`src/rtl/alu_pkg.sv`:
```
// Shared definitions for the two-requester ALU arbiter: data width, FSM
// encoding, command bundle and ALU opcode constants used by benches.
package alu_pkg;

  localparam int DATA_W = 4;

  localparam logic [1:0] ST_IDLE = 2'd0;
  localparam logic [1:0] ST_EXEC = 2'd1;
  localparam logic [1:0] ST_RESP = 2'd2;

  // Opcodes understood by the shared ALU; the arbiter forwards them untouched.
  localparam logic [DATA_W-1:0] OP_ADD = 4'h0;
  localparam logic [DATA_W-1:0] OP_SUB = 4'h1;
  localparam logic [DATA_W-1:0] OP_INC = 4'h2;
  localparam logic [DATA_W-1:0] OP_DEC = 4'h3;
  localparam logic [DATA_W-1:0] OP_AND = 4'h4;
  localparam logic [DATA_W-1:0] OP_OR  = 4'h5;
  localparam logic [DATA_W-1:0] OP_XOR = 4'h6;

  typedef struct packed {
    logic [DATA_W-1:0] op;
    logic [DATA_W-1:0] a;
    logic [DATA_W-1:0] b;
  } alu_cmd_t;

endpackage

```
`src/rtl/rr_arb2.sv`:
```
// Two-way round-robin grant. The pointer remembers the requester served last;
// it resets to 1 so requester 0 wins the first contention.
module rr_arb2 (
  input  logic       clk,
  input  logic       rst,
  input  logic [1:0] req,
  input  logic       update,
  output logic [1:0] grant
);

  logic last_q;

  always_ff @(posedge clk) begin
    if (rst) begin
      last_q <= 1'b1;
    end else if (update) begin
      last_q <= grant[1];
    end
  end

  // NOTE: grant gets a default before the case so no path infers a latch.
  always_comb begin
    grant = 2'b00;
    case (req)
      2'b01:   grant = 2'b01;
      2'b10:   grant = 2'b10;
      2'b11:   grant = last_q ? 2'b01 : 2'b10;
      default: grant = 2'b00;
    endcase
  end

endmodule

```
`src/rtl/alu_arbiter.sv`:
```
// Arbitrates two requesters onto one multi-cycle ALU, one command in flight.
// Define ALU_ARB_FIXED_PRIO_EN to make requester 0 always win contention.
module alu_arbiter
  import alu_pkg::*;
#(
  parameter int ALU_LAT = 1
) (
  input  logic              clk,
  input  logic              rst,
  input  logic              req0_valid,
  output logic              req0_ready,
  input  logic [DATA_W-1:0] req0_op,
  input  logic [DATA_W-1:0] req0_a,
  input  logic [DATA_W-1:0] req0_b,
  output logic              rsp0_valid,
  input  logic              rsp0_ready,
  output logic [DATA_W-1:0] rsp0_data,
  output logic              rsp0_cout,
  input  logic              req1_valid,
  output logic              req1_ready,
  input  logic [DATA_W-1:0] req1_op,
  input  logic [DATA_W-1:0] req1_a,
  input  logic [DATA_W-1:0] req1_b,
  output logic              rsp1_valid,
  input  logic              rsp1_ready,
  output logic [DATA_W-1:0] rsp1_data,
  output logic              rsp1_cout,
  output logic              alu_en,
  output logic [DATA_W-1:0] alu_op,
  output logic [DATA_W-1:0] alu_a,
  output logic [DATA_W-1:0] alu_b,
  input  logic [DATA_W-1:0] alu_y,
  input  logic              alu_c
);

  localparam logic [3:0] LAT_LAST = 4'(ALU_LAT - 1);

  logic [1:0]        state_q;
  alu_cmd_t          cmd_q;
  logic              owner_q;
  logic [3:0]        cnt_q;
  logic [DATA_W-1:0] y_q;
  logic              c_q;

  logic [1:0] grant;
  logic       idle;
  logic       accept;
  logic       exec;
  logic       resp;
  logic       owner_ready;

`ifdef ALU_ARB_FIXED_PRIO_EN
  assign grant = req0_valid ? 2'b01 : (req1_valid ? 2'b10 : 2'b00);
`else
  rr_arb2 u_rr_arb2 (
    .clk    (clk),
    .rst    (rst),
    .req    ({req1_valid, req0_valid}),
    .update (accept),
    .grant  (grant)
  );
`endif

  // Ready is masked during reset so no command slips in on a reset edge.
  assign idle        = (state_q == ST_IDLE) && !rst;
  assign req0_ready  = idle & grant[0];
  assign req1_ready  = idle & grant[1];
  assign accept      = req0_ready | req1_ready;
  assign owner_ready = owner_q ? rsp1_ready : rsp0_ready;

  // NOTE: all state below uses non-blocking assignments so every register
  // samples pre-edge values regardless of statement order.
  always_ff @(posedge clk) begin
    if (rst) begin
      state_q <= ST_IDLE;
      cmd_q   <= '0;
      owner_q <= 1'b0;
      cnt_q   <= '0;
      y_q     <= '0;
      c_q     <= 1'b0;
    end else begin
      case (state_q)
        ST_IDLE: begin
          if (accept) begin
            cmd_q   <= grant[1] ? alu_cmd_t'{req1_op, req1_a, req1_b}
                                : alu_cmd_t'{req0_op, req0_a, req0_b};
            owner_q <= grant[1];
            cnt_q   <= LAT_LAST;
            state_q <= ST_EXEC;
          end
        end
        ST_EXEC: begin
          if (cnt_q == 4'd0) begin
            y_q     <= alu_y;
            c_q     <= alu_c;
            state_q <= ST_RESP;
          end else begin
            cnt_q <= cnt_q - 4'd1;
          end
        end
        ST_RESP: begin
          if (owner_ready) begin
            state_q <= ST_IDLE;
          end
        end
        default: state_q <= ST_IDLE;
      endcase
    end
  end

  assign exec   = (state_q == ST_EXEC);
  assign resp   = (state_q == ST_RESP);
  assign alu_en = exec;
  assign alu_op = exec ? cmd_q.op : '0;
  assign alu_a  = exec ? cmd_q.a  : '0;
  assign alu_b  = exec ? cmd_q.b  : '0;

  assign rsp0_valid = resp & ~owner_q;
  assign rsp1_valid = resp & owner_q;
  assign rsp0_data  = rsp0_valid ? y_q : '0;
  assign rsp0_cout  = rsp0_valid & c_q;
  assign rsp1_data  = rsp1_valid ? y_q : '0;
  assign rsp1_cout  = rsp1_valid & c_q;

endmodule

```
`config.mk`:
```
export PLATFORM = asap7
export DESIGN_NAME = alu_arbiter
export DESIGN_NICKNAME = d
export VERILOG_FILES = /design/src/rtl/alu_pkg.sv /design/src/rtl/rr_arb2.sv /design/src/rtl/alu_arbiter.sv
export SDC_FILE = /design/constraint.sdc
export NUM_CORES = 1
export LEC_CHECK = 0
export BUFFER_PORTS_ARGS = -buffer_cell BUFx4_ASAP7_75t_R
export CORE_MARGIN = 2
export CORE_UTILIZATION = 50
export CORNER = BC
export CTS_BUF_LIST = BUFx8_ASAP7_75t_R
export CTS_CLUSTER_SIZE = 12
export DETAILED_ROUTE_END_ITERATION = 6
export MAX_ROUTING_LAYER = M5
export PLACE_DENSITY = 0.88
export SYNTH_ARGS = -nofsm -noshare
export SYNTH_HDL_FRONTEND = slang
export SYNTH_SLANG_ARGS = --single-unit
```
`constraint.sdc`:
```
# times in ps, capacitances in fF
create_clock -name clk -period 181 [get_ports clk]
set_input_delay 9.05 -clock clk [delete_from_list [all_inputs] [get_ports clk]]
set_output_delay 9.05 -clock clk [all_outputs]
set_load 2 [all_outputs]
```
==> impl_metrics.csv, run 1 <==
group,metric,value,unit
timing,finalCriticalPeriod,174.6,ps
cts,cts_max_path_buffers,2,
timing,hold_ws,7.111,ps
pwr,leakage,18.92,nW
synthesis,ys_top_cells_by_area,"DFFHQNx1 35%, OA211x2 16%, NOR2x1 10%, NAND2x1 8.3%, AO21x1 6.2%",
drt,totalWireLength,496,µm
synthesis,ys_types,27,
cts,cts_root_buffer,"BUFx8",
cts,htreeDepth,1,
critical_path,reg2reg_from,"state_q[0]",
pwr,finalPower,0.5432,mW
cts,numCtsBuffers,3,
place,dp_hpwl,390.3,µm
timing,fin_setup_tns,0,ps
synthesis,synthXorXnorAreaFrac,0.007634,
place,gp_congestion,0.5651,
critical_path,path_depth,6,
drt,drtIter0Drc,29,
critical_path,timing_worst_setup_path_type,"flop to output port",
critical_path,crit_top_cell,"BUFx3",
synthesis,yosysTopAreaCell,"DFFHQNx1",
hold_path,hp-class,"primary input to flop",
synthesis,synth_cells,170,
finish,nFillCells,214,
floorplan,dieArea,109.9,µm²
synthesis,synth_comb_area_leader,"simple AND/OR/NAND/NOR gates",
timing,fmax,5726,MHz
finish,finalCoreUtilization,0.7311,
floorplan,rows,23,
critical_path,cp_max_fo,4,
critical_path,required,172,ps
drt,wl_per_cell,1.765,µm
pwr,ir_drop,8.018,mV
synthesis,synth-adder-area-share,0,
timing,max_slew.worst_pin.slew,91.77,ps
synthesis,syn_area,21.01,µm²
floorplan,fp.coreArea,39.91,µm²
critical_path,reg2regPathDepth,6,
synthesis,syn_avg_cell_area,0.1236,µm²
cts,clk_latency,35,ps
place,port_buffers,61,
floorplan,num_io_pins,62,
synthesis,yosysSeqAreaShare,0.3470,
drt,drt_first_pass_iters,2,
timing,hold_viol,0,
synthesis,ys_ff_latch,25,
job,max_cap_viol_count,0,
global_route,grt.total_usage,0.07029,
synthesis,yosysWarnings,1,
drt,vias_per_cell,6.157,
critical_path,worst_setup_path_endpoint,"req1_ready",
finish,layout.nets,271,
timing,timing.final.crit_share,0.9649,
global_route,grt_max_degree,27,
synthesis,synth_nets,205,
synthesis,synthSimpleGateAreaFrac,0.2922,
timing,clock_skew,1.797,ps
timing,relSlewSlack,0.7132,
drt,drc,0,
synthesis,synth_compound_gate_area_share,0.2588,
timing,setup_viol,0,
global_route,grt_pass1_wl,773,µm
critical_path,critPathBufInv,4,
global_route,grt_pass1_vias,1580,
pwr,power.density,18620,nW/µm²
global_route,overflow,0,
critical_path,critical-path-top-delay-family,"buffers and inverters",
cts,tritoncts,"done",
critical_path,crit_arrival,166,ps
critical_path,rrSetupSlack,22,ps
synthesis,synth_top_flop_cell,"DFFHQNx1",
place,place_area,27.72,µm²
critical_path,cp-startpoint,"state_q[0]",
synthesis,synth.top_cell.area_share,0.3470,
timing,grt_setup_unrepaired,"false",
critical_path,r2r_end,"cmd_q[11]",
critical_path,max_stage_delay,44,ps
status,status,"finished clean",
synthesis,synth-async-reset-ratio,0,
cts,clkSlewWorstSetupHoldPaths,14,ps
floorplan,die_w,10.48,µm
finish,n_antenna_cell,0,
timing,slew_viol_final,0,
critical_path,cpMaxStageDelayCell,"DFFHQNx2",
floorplan,start_util,0.5265,
drt,num_vias,1730,
finish,stdcell_area,29.17,µm²
floorplan,die_h,10.48,µm
critical_path,endpoint_kind,"output port",
finish,area.growth.synth_to_final,38.86,%
drt,ant_nets,0,
critical_path,cp-start-kind,"flop",
critical_path,crit_chain,"BUFx3 > NAND2x2 > BUFx3 > OR3x1 > INVx1 > BUFx4",
cts,cts_sinks,25,
finish,drive_gt1_frac,0.5149,
hold_path,min-delay-start,"rst",
[sequential cells by signal, indices dropped and copies added (netlist names)]
| signal | cells |
|---|---|
| c_q | 1 |
| cmd_q | 12 |
| cnt_q | 4 |
| owner_q | 1 |
| state_q | 2 |
| u_rr_arb2.last_q | 1 |
| y_q | 4 |
[through the flow]
| stage | instances | setup slack, ps |
|---|---|---|
| 2_1_floorplan | 170 | 18.87 |
| 3_3_place_gp | 268 | 23.03 |
| 6_report | 281 | 6.361 |
| 5_1_grt | 281 | 1.845 |
| 4_1_cts | 281 | 0.4313 |
| 3_5_place_dp | 268 | 21.22 |
[logic make-up after synthesis]
group / Yosys count
flip-flops: 25
AO/OA/AOI/OAI: 50
XOR/XNOR: 1
AND/OR/NAND/NOR: 67
buffers and inverters: 27
[worst min path at each step]
stage	end	slack [ps]	cells past startpoint
6_report	cnt_q[3]	7	4
4_1_cts	cnt_q[3]	7	4
3_5_place_dp	cnt_q[1]	26	2
2_1_floorplan	c_q	20	1
3_3_place_gp	state_q[1]	26	2
5_1_grt	cnt_q[3]	9	4
[cells in the final DEF, fill, tap and decap left out]
cell,count
NAND2x1,19
OA21x2,1
NOR2x1,25
BUFx3,6
OAI21x1,1
DFFHQNx2,1
BUFx2,7
AND2x2,2
BUFx4,61
OR3x1,4
AND3x1,6
OR3x2,2
OA22x2,1
DFFHQNx1,24
NAND2x2,2
OA211x2,29
INVx2,1
INVx1,11
INVx4,1
AND4x1,1
NAND3x1,1
BUFx8,3
OR4x1,2
OR2x2,1
BUFx6f,2
AND5x1,1
OAI22x1,1
AOI21x1,2
AO21x1,15
XOR2x2,1
NOR3x1,1
[routing by layer]
| metal | share of wire | wire length, µm | global-route usage |
|---|---|---|---|
| M2 | 0.42 | 206 | 0.1258 |
| M3 | 0.38 | 187 | 0.07810 |
| M4 | 0.11 | 53 | 0.02406 |
| M5 | 0.097 | 48 | 0.04199 |
| M6 | 0 | 0 | - |
| M7 | 0 | 0 | - |
[where the power goes]
group	switching (mW)	leakage, nW	internal (mW)
sequential	0.0152	4.08	0.231
clock	0.0708	0.522	0.0790
combinational	0.0636	14.3	0.0835
total	0.150	18.9	0.394
[cell type report]
class	count	area, µm²	share of cell area
inverter	12	0.5395	0.01849
sequential	25	7.305	0.2504
timing repair buffer	76	7.552	0.2589
tap	46	1.341	0.04598
clock inverter	1	0.08748	0.002998
multi-input combinational	118	11.82	0.4053
clock buffer	3	0.5249	0.01799
[worst reg2reg max path: stages, from the launching register on]
cell	delay, ps
DFFHQNx2	44
BUFx3	18
NAND2x2	7
OR3x1	22
BUFx6f	20
NAND2x1	20
OA211x2	21
[Yosys cell counts, types with 6 or more instances]
master and number:
OA211x2 29, DFFHQNx1 25, NOR2x1 25, NAND2x1 20, AO21x1 15, BUFx2 11
INVx1 11, AND3x1 6, OR3x1 6
[timing repair]
action / 4_1_cts / 5_1_grt
endpoints found under the hold margin: 8 / 0
gates resized for setup: 3 / 4
setup buffers: 2 / 0
endpoints found under the setup margin: 25 / 13
hold buffers: 7 / 0
pin swaps: 0 / 0
Power figures use the tool's default switching activity.
==> inputs of run 2 (changes only) <==
Settings changed: PLACE_DENSITY 0.88 to 0.89, SYNTH_HIERARCHICAL from default to 1, SYNTH_MINIMUM_KEEP_SIZE from default to 0.
Clock period 181 ps to 230 ps, I/O delays scaled along.
==> impl_metrics.csv, run 2 <==
group,metric,value,unit
timing,relSlewSlack,0.7627,
synthesis,synth_top_flop_cell,"DFFHQNx1",
cts,cts_sinks,25,
finish,layout.nets,262,
synthesis,syn_area,20.11,µm²
finish,drive_gt1_frac,0.4956,
cts,numCtsBuffers,3,
synthesis,ys_types,21,
cts,clkSlewWorstSetupHoldPaths,15,ps
drt,ant_nets,0,
cts,clk_latency,36,ps
drt,num_vias,1629,
floorplan,start_util,0.5404,
hold_path,hp-class,"primary input to flop",
critical_path,required,219,ps
finish,finalNonFillerCells,270,
synthesis,synth_cells,167,
critical_path,reg2regPathDepth,6,
cts,htreeDepth,1,
pwr,power.density,14800,nW/µm²
timing,fmax,4754,MHz
finish,final_common_cell,"BUFx4",
job,max_cap_viol_count,0,
synthesis,yosysTopAreaCell,"DFFHQNx1",
floorplan,fp.coreArea,37.21,µm²
finish,top_register,"cmd_q",
global_route,grt.total_usage,0.07394,
place,place_inst,265,
pwr,ir_drop,5.360,mV
floorplan,die_h,10.34,µm
timing,finalCriticalPeriod,210.3,ps
pwr,leakage,17.79,nW
global_route,grt_pass1_wl,796,µm
synthesis,synth-async-reset-ratio,0,
cts,tritoncts,"done",
finish,n_antenna_cell,0,
timing,clock_skew,2.371,ps
timing,setup_viol,0,
critical_path,timing_worst_setup_path_type,"flop to output port",
finish,nFillCells,220,
finish,area.growth.synth_to_final,37.85,%
drt,drt_first_pass_iters,3,
drt,vias_per_cell,6.033,
cts,cts_resized,0,
critical_path,endpoint_kind,"output port",
critical_path,cp-start-kind,"flop",
cts,cts_max_path_buffers,2,
timing,timing.final.crit_share,0.9145,
place,dp_hpwl,414.9,µm
drt,drc,0,
synthesis,yosysSeqAreaShare,0.3626,
timing,slew_viol_final,0,
floorplan,rows,22,
synthesis,syn_avg_cell_area,0.1204,µm²
synthesis,yosysWarnings,33,
global_route,grt_max_degree,27,
synthesis,synth_nets,202,
synthesis,ys_top_cells_by_area,"DFFHQNx1 36%, OA211x2 11%, NOR2x1 11%, NAND2x1 8.7%, AND2x2 6.5%",
critical_path,cp_max_fo,10,
status,status,"finished clean",
finish,largest_register_ffs,12,
floorplan,die_w,10.34,µm
synthesis,synthTopCellsByCount,"25 x DFFHQNx1, 25 x NOR2x1, 20 x NAND2x1",
floorplan,dieArea,106.9,µm²
critical_path,crit_arrival,199,ps
hold_path,holdPathStages,2,
global_route,grt_pass1_vias,1658,
global_route,overflow,0,
place,port_buffers,61,
drt,totalWireLength,499,µm
finish,mostFrequentLayoutCells,"61 x BUFx4, 25 x NOR2x1, 25 x DFFHQNx1, 20 x NAND2x1, 19 x OA211x2",
synthesis,ys_ff_latch,25,
timing,hold_viol,0,
drt,wl_per_cell,1.848,µm
synthesis,synth.top_cell.area_share,0.3626,
drt,drtIter0Drc,33,
timing,grt_setup_unrepaired,"false",
floorplan,num_io_pins,62,
place,gp_congestion,0.5694,
finish,reg_top3,"cmd_q (12), cnt_q (4), y_q (4)",
timing,max_slew.worst_pin.slew,75.92,ps
timing,fin_setup_tns,0,ps
cts,cts_root_buffer,"BUFx8",
[run 2: report_power, final]
group	switching, mW	internal, mW
clock network	0.0512	0.0605
logic	0.0444	0.0593
registers	0.0122	0.182
total	0.108	0.302
[run 2: final timing paths]
check                     endpoint        startpoint  slack (ps)
setup / recovery          alu_b[0]        state_q[0]          20
hold / removal              y_q[0]          alu_y[0]         0.9
setup reg to reg          cmd_q[4]  u_rr_arb2/last_q          37
hold reg to reg   u_rr_arb2/last_q  u_rr_arb2/last_q          53
[run 2: area by class of cell]
| class | instances | area (µm²) | share of cell area |
|---|---|---|---|
| Clock buffer | 3 | 0.5249 | 0.01894 |
| Clock inverter | 1 | 0.04374 | 0.001578 |
| Inverter | 14 | 0.6707 | 0.02420 |
| Multi-Input combinational cell | 116 | 11.11 | 0.4008 |
| Sequential cell | 25 | 7.290 | 0.2630 |
| Tap cell | 44 | 1.283 | 0.04629 |
| Timing Repair Buffer | 67 | 6.794 | 0.2451 |
[run 2: cells by family after synthesis]
logic type | after synthesis | synth area share
DFF | 25 | 0.3626
buffers and inverters | 26 | 0.08484
AOI/OAI and AO/OA | 44 | 0.2335
and+or+nand+nor | 72 | 0.3191
[run 2: layer usage]
| metal | wire (µm) | global-route usage |
|---|---|---|
| M7 | 0 | - |
| M6 | 0 | - |
| M5 | 26 | 0.02023 |
| M4 | 65 | 0.03752 |
| M3 | 223 | 0.1063 |
| M2 | 184 | 0.1142 |
[run 2: timing repair]
item,CTS,global route
endpoints found under the hold margin,1,0
setup buffers,0,0
hold buffers,1,0
[run 2: stage by stage]
step                utilization  instance area (µm²)  setup slack [ps]  hold WS, ps  power, mW
finish                   0.7449                27.72             19.67       0.8888     0.4101
global route             0.7449                27.72             11.69       0.3151     0.4209
CTS                      0.7449                27.72             20.69       0.2851     0.4111
detailed placement       0.7277                27.08             39.04        26.49     0.3033
global placement         0.7277                27.08             44.23        26.36     0.3012
floorplan                     -                20.11             49.82        6.234     0.2707
[run 2: critical path, stage by stage (launching register included)]
cell and delay, ps:
DFFHQNx1 42, INVx2 16, NAND2x1 40, BUFx3 31, NOR2x1 10, BUFx4 21
==> inputs of run 3 (changes only) <==
Settings changed: CTS_BUF_LIST BUFx8_ASAP7_75t_R to default, SKIP_CTS_REPAIR_TIMING from default to 1.
==> impl_metrics.csv, run 3 (synthesis gave the netlist of run 2 again) <==
group,metric,value,unit
critical_path,max_stage_delay,46,ps
critical_path,cp_max_fo,10,
critical_path,timing_worst_setup_path_type,"flop to output port",
hold_path,hp-class,"primary input to flop",
floorplan,die_w,10.34,µm
finish,largest_register_ffs,12,
drt,wl_m2,180,µm
place,dp_hpwl,414.9,µm
finish,mostFrequentLayoutCells,"61 x BUFx4, 25 x NOR2x1, 25 x DFFHQNx1, 20 x NAND2x1, 19 x OA211x2",
drt,wl_per_cell,1.808,µm
timing,finalCriticalPeriod,216.0,ps
status,status,"finished clean",
critical_path,crit_chain,"INVx2 > NAND2x1 > BUFx3 > NOR2x1 > BUFx4",
finish,layout.nets,268,
job,max_cap_viol_count,0,
finish,area.growth.synth_to_final,38.65,%
critical_path,cpMaxStageDelayCell,"DFFHQNx1",
critical_path,critPathBufInv,3,
drt,wl_m4,67,µm
global_route,overflow,0,
critical_path,required,219,ps
pwr,leakage,17.75,nW
place,port_buffers,61,
cts,tritoncts,"done",
cts,clkSlewWorstSetupHoldPaths,30,ps
timing,clock_skew,2.879,ps
pwr,power.density,13330,nW/µm²
pwr,ir_drop,4.256,mV
timing,relSlewSlack,0.7612,
global_route,grt_pass1_wl,791,µm
drt,vias_per_cell,5.953,
global_route,grt.total_usage,0.07294,
timing,timing.final.crit_share,0.9393,
timing,fin_setup_tns,0,ps
floorplan,fp.coreArea,37.21,µm²
cts,cts_max_path_buffers,2,
drt,ant_nets,0,
critical_path,crit_arrival,205,ps
drt,totalWireLength,499,µm
timing,hold_viol,0,
finish,nFillCells,222,
timing,slew_viol_final,0,
place,gp_congestion,0.5694,
drt,drc,0,
floorplan,start_util,0.5404,
floorplan,rows,22,
finish,drive_gt1_frac,0.5129,
cts,htreeDepth,1,
floorplan,die_h,10.34,µm
timing,max_slew.worst_pin.slew,76.43,ps
finish,final_common_cell,"BUFx4",
cts,cts_root_buffer,"BUFx2",
floorplan,dieArea,106.9,µm²
timing,setup_viol,0,
floorplan,num_io_pins,62,
critical_path,critical-path-top-delay-family,"buffers and inverters",
critical_path,cp-start-kind,"flop",
timing,finalWorstSetupSlack,13.96,ps
timing,hold_ws,7.780,ps
critical_path,endpoint_kind,"output port",
drt,num_vias,1643,
drt,wl_m3,224,µm
timing,fmax,4629,MHz
cts,numCtsBuffers,3,
place,dp_slack,39.04,ps
finish,n_antenna_cell,0,
finish,reg_top3,"cmd_q (12), cnt_q (4), y_q (4)",
timing,grt_setup_unrepaired,"false",
drt,drtIter0Drc,37,
finish,top_register,"cmd_q",
cts,cts_sinks,25,
drt,drt_first_pass_iters,3,
global_route,grt_max_degree,27,
global_route,grt_pass1_vias,1649,
cts,clk_latency,36,ps
run 3: cell types whose count changed in the layout (fill, tap and decap cells not counted), sizes merged:
cell | before | now
INV | 15 | 14
BUF | 70 | 77
run 3: final timing paths:
check / from / end / slack, ps / cells after the start
setup / recovery: state_q[0] / alu_b[0] / 14 / 5
hold reg to reg: u_rr_arb2/last_q / u_rr_arb2/last_q / 54 / 2
hold / removal: rst / state_q[1] / 8 / 4
setup reg to reg: u_rr_arb2/last_q / cmd_q[4] / 35 / 6
run 3: report_power, final:
| part | switching, mW | leakage (nW) | internal [mW] |
|---|---|---|---|
| clock network | 0.0486 | 0.174 | 0.0234 |
| logic | 0.0451 | 13.5 | 0.0610 |
| registers | 0.0122 | 4.04 | 0.181 |
run 3: metal layers:
| metal | vias to the layer above | GRT usage | share of wire |
|---|---|---|---|
| M6 | 0 | - | 0 |
| M7 | - | - | 0 |
| M1 | 686 | - | - |
| M4 | 30 | 0.03640 | 0.13 |
| M2 | 823 | 0.1106 | 0.36 |
| M3 | 104 | 0.1068 | 0.45 |
| M5 | 0 | 0.02023 | 0.054 |
run 3: stage by stage:
| stage | utilization | instances | instance area (µm²) | power, mW |
|---|---|---|---|---|
| 2_1_floorplan | - | 167 | 20.11 | 0.2707 |
| 3_3_place_gp | 0.7277 | 265 | 27.08 | 0.3012 |
| 3_5_place_dp | 0.7277 | 265 | 27.08 | 0.3033 |
| 4_1_cts | 0.7355 | 269 | 27.37 | 0.3700 |
| 5_1_grt | 0.7492 | 276 | 27.88 | 0.3821 |
| 6_report | 0.7492 | 276 | 27.88 | 0.3717 |
run 3: layout make-up:
class | count | area (µm²) | area share
clock buffer | 4 | 0.2916 | 0.01046
inverter | 14 | 0.6707 | 0.02406
multi-input combinational | 116 | 11.11 | 0.3985
sequential | 25 | 7.290 | 0.2615
tap | 44 | 1.283 | 0.04603
timing repair buffer | 73 | 7.232 | 0.2594
run 3: tightest hold or removal path, stage by stage:
cell and delay, ps:
BUFx2 10, BUFx4 18, BUFx2 14, AOI21x1 5
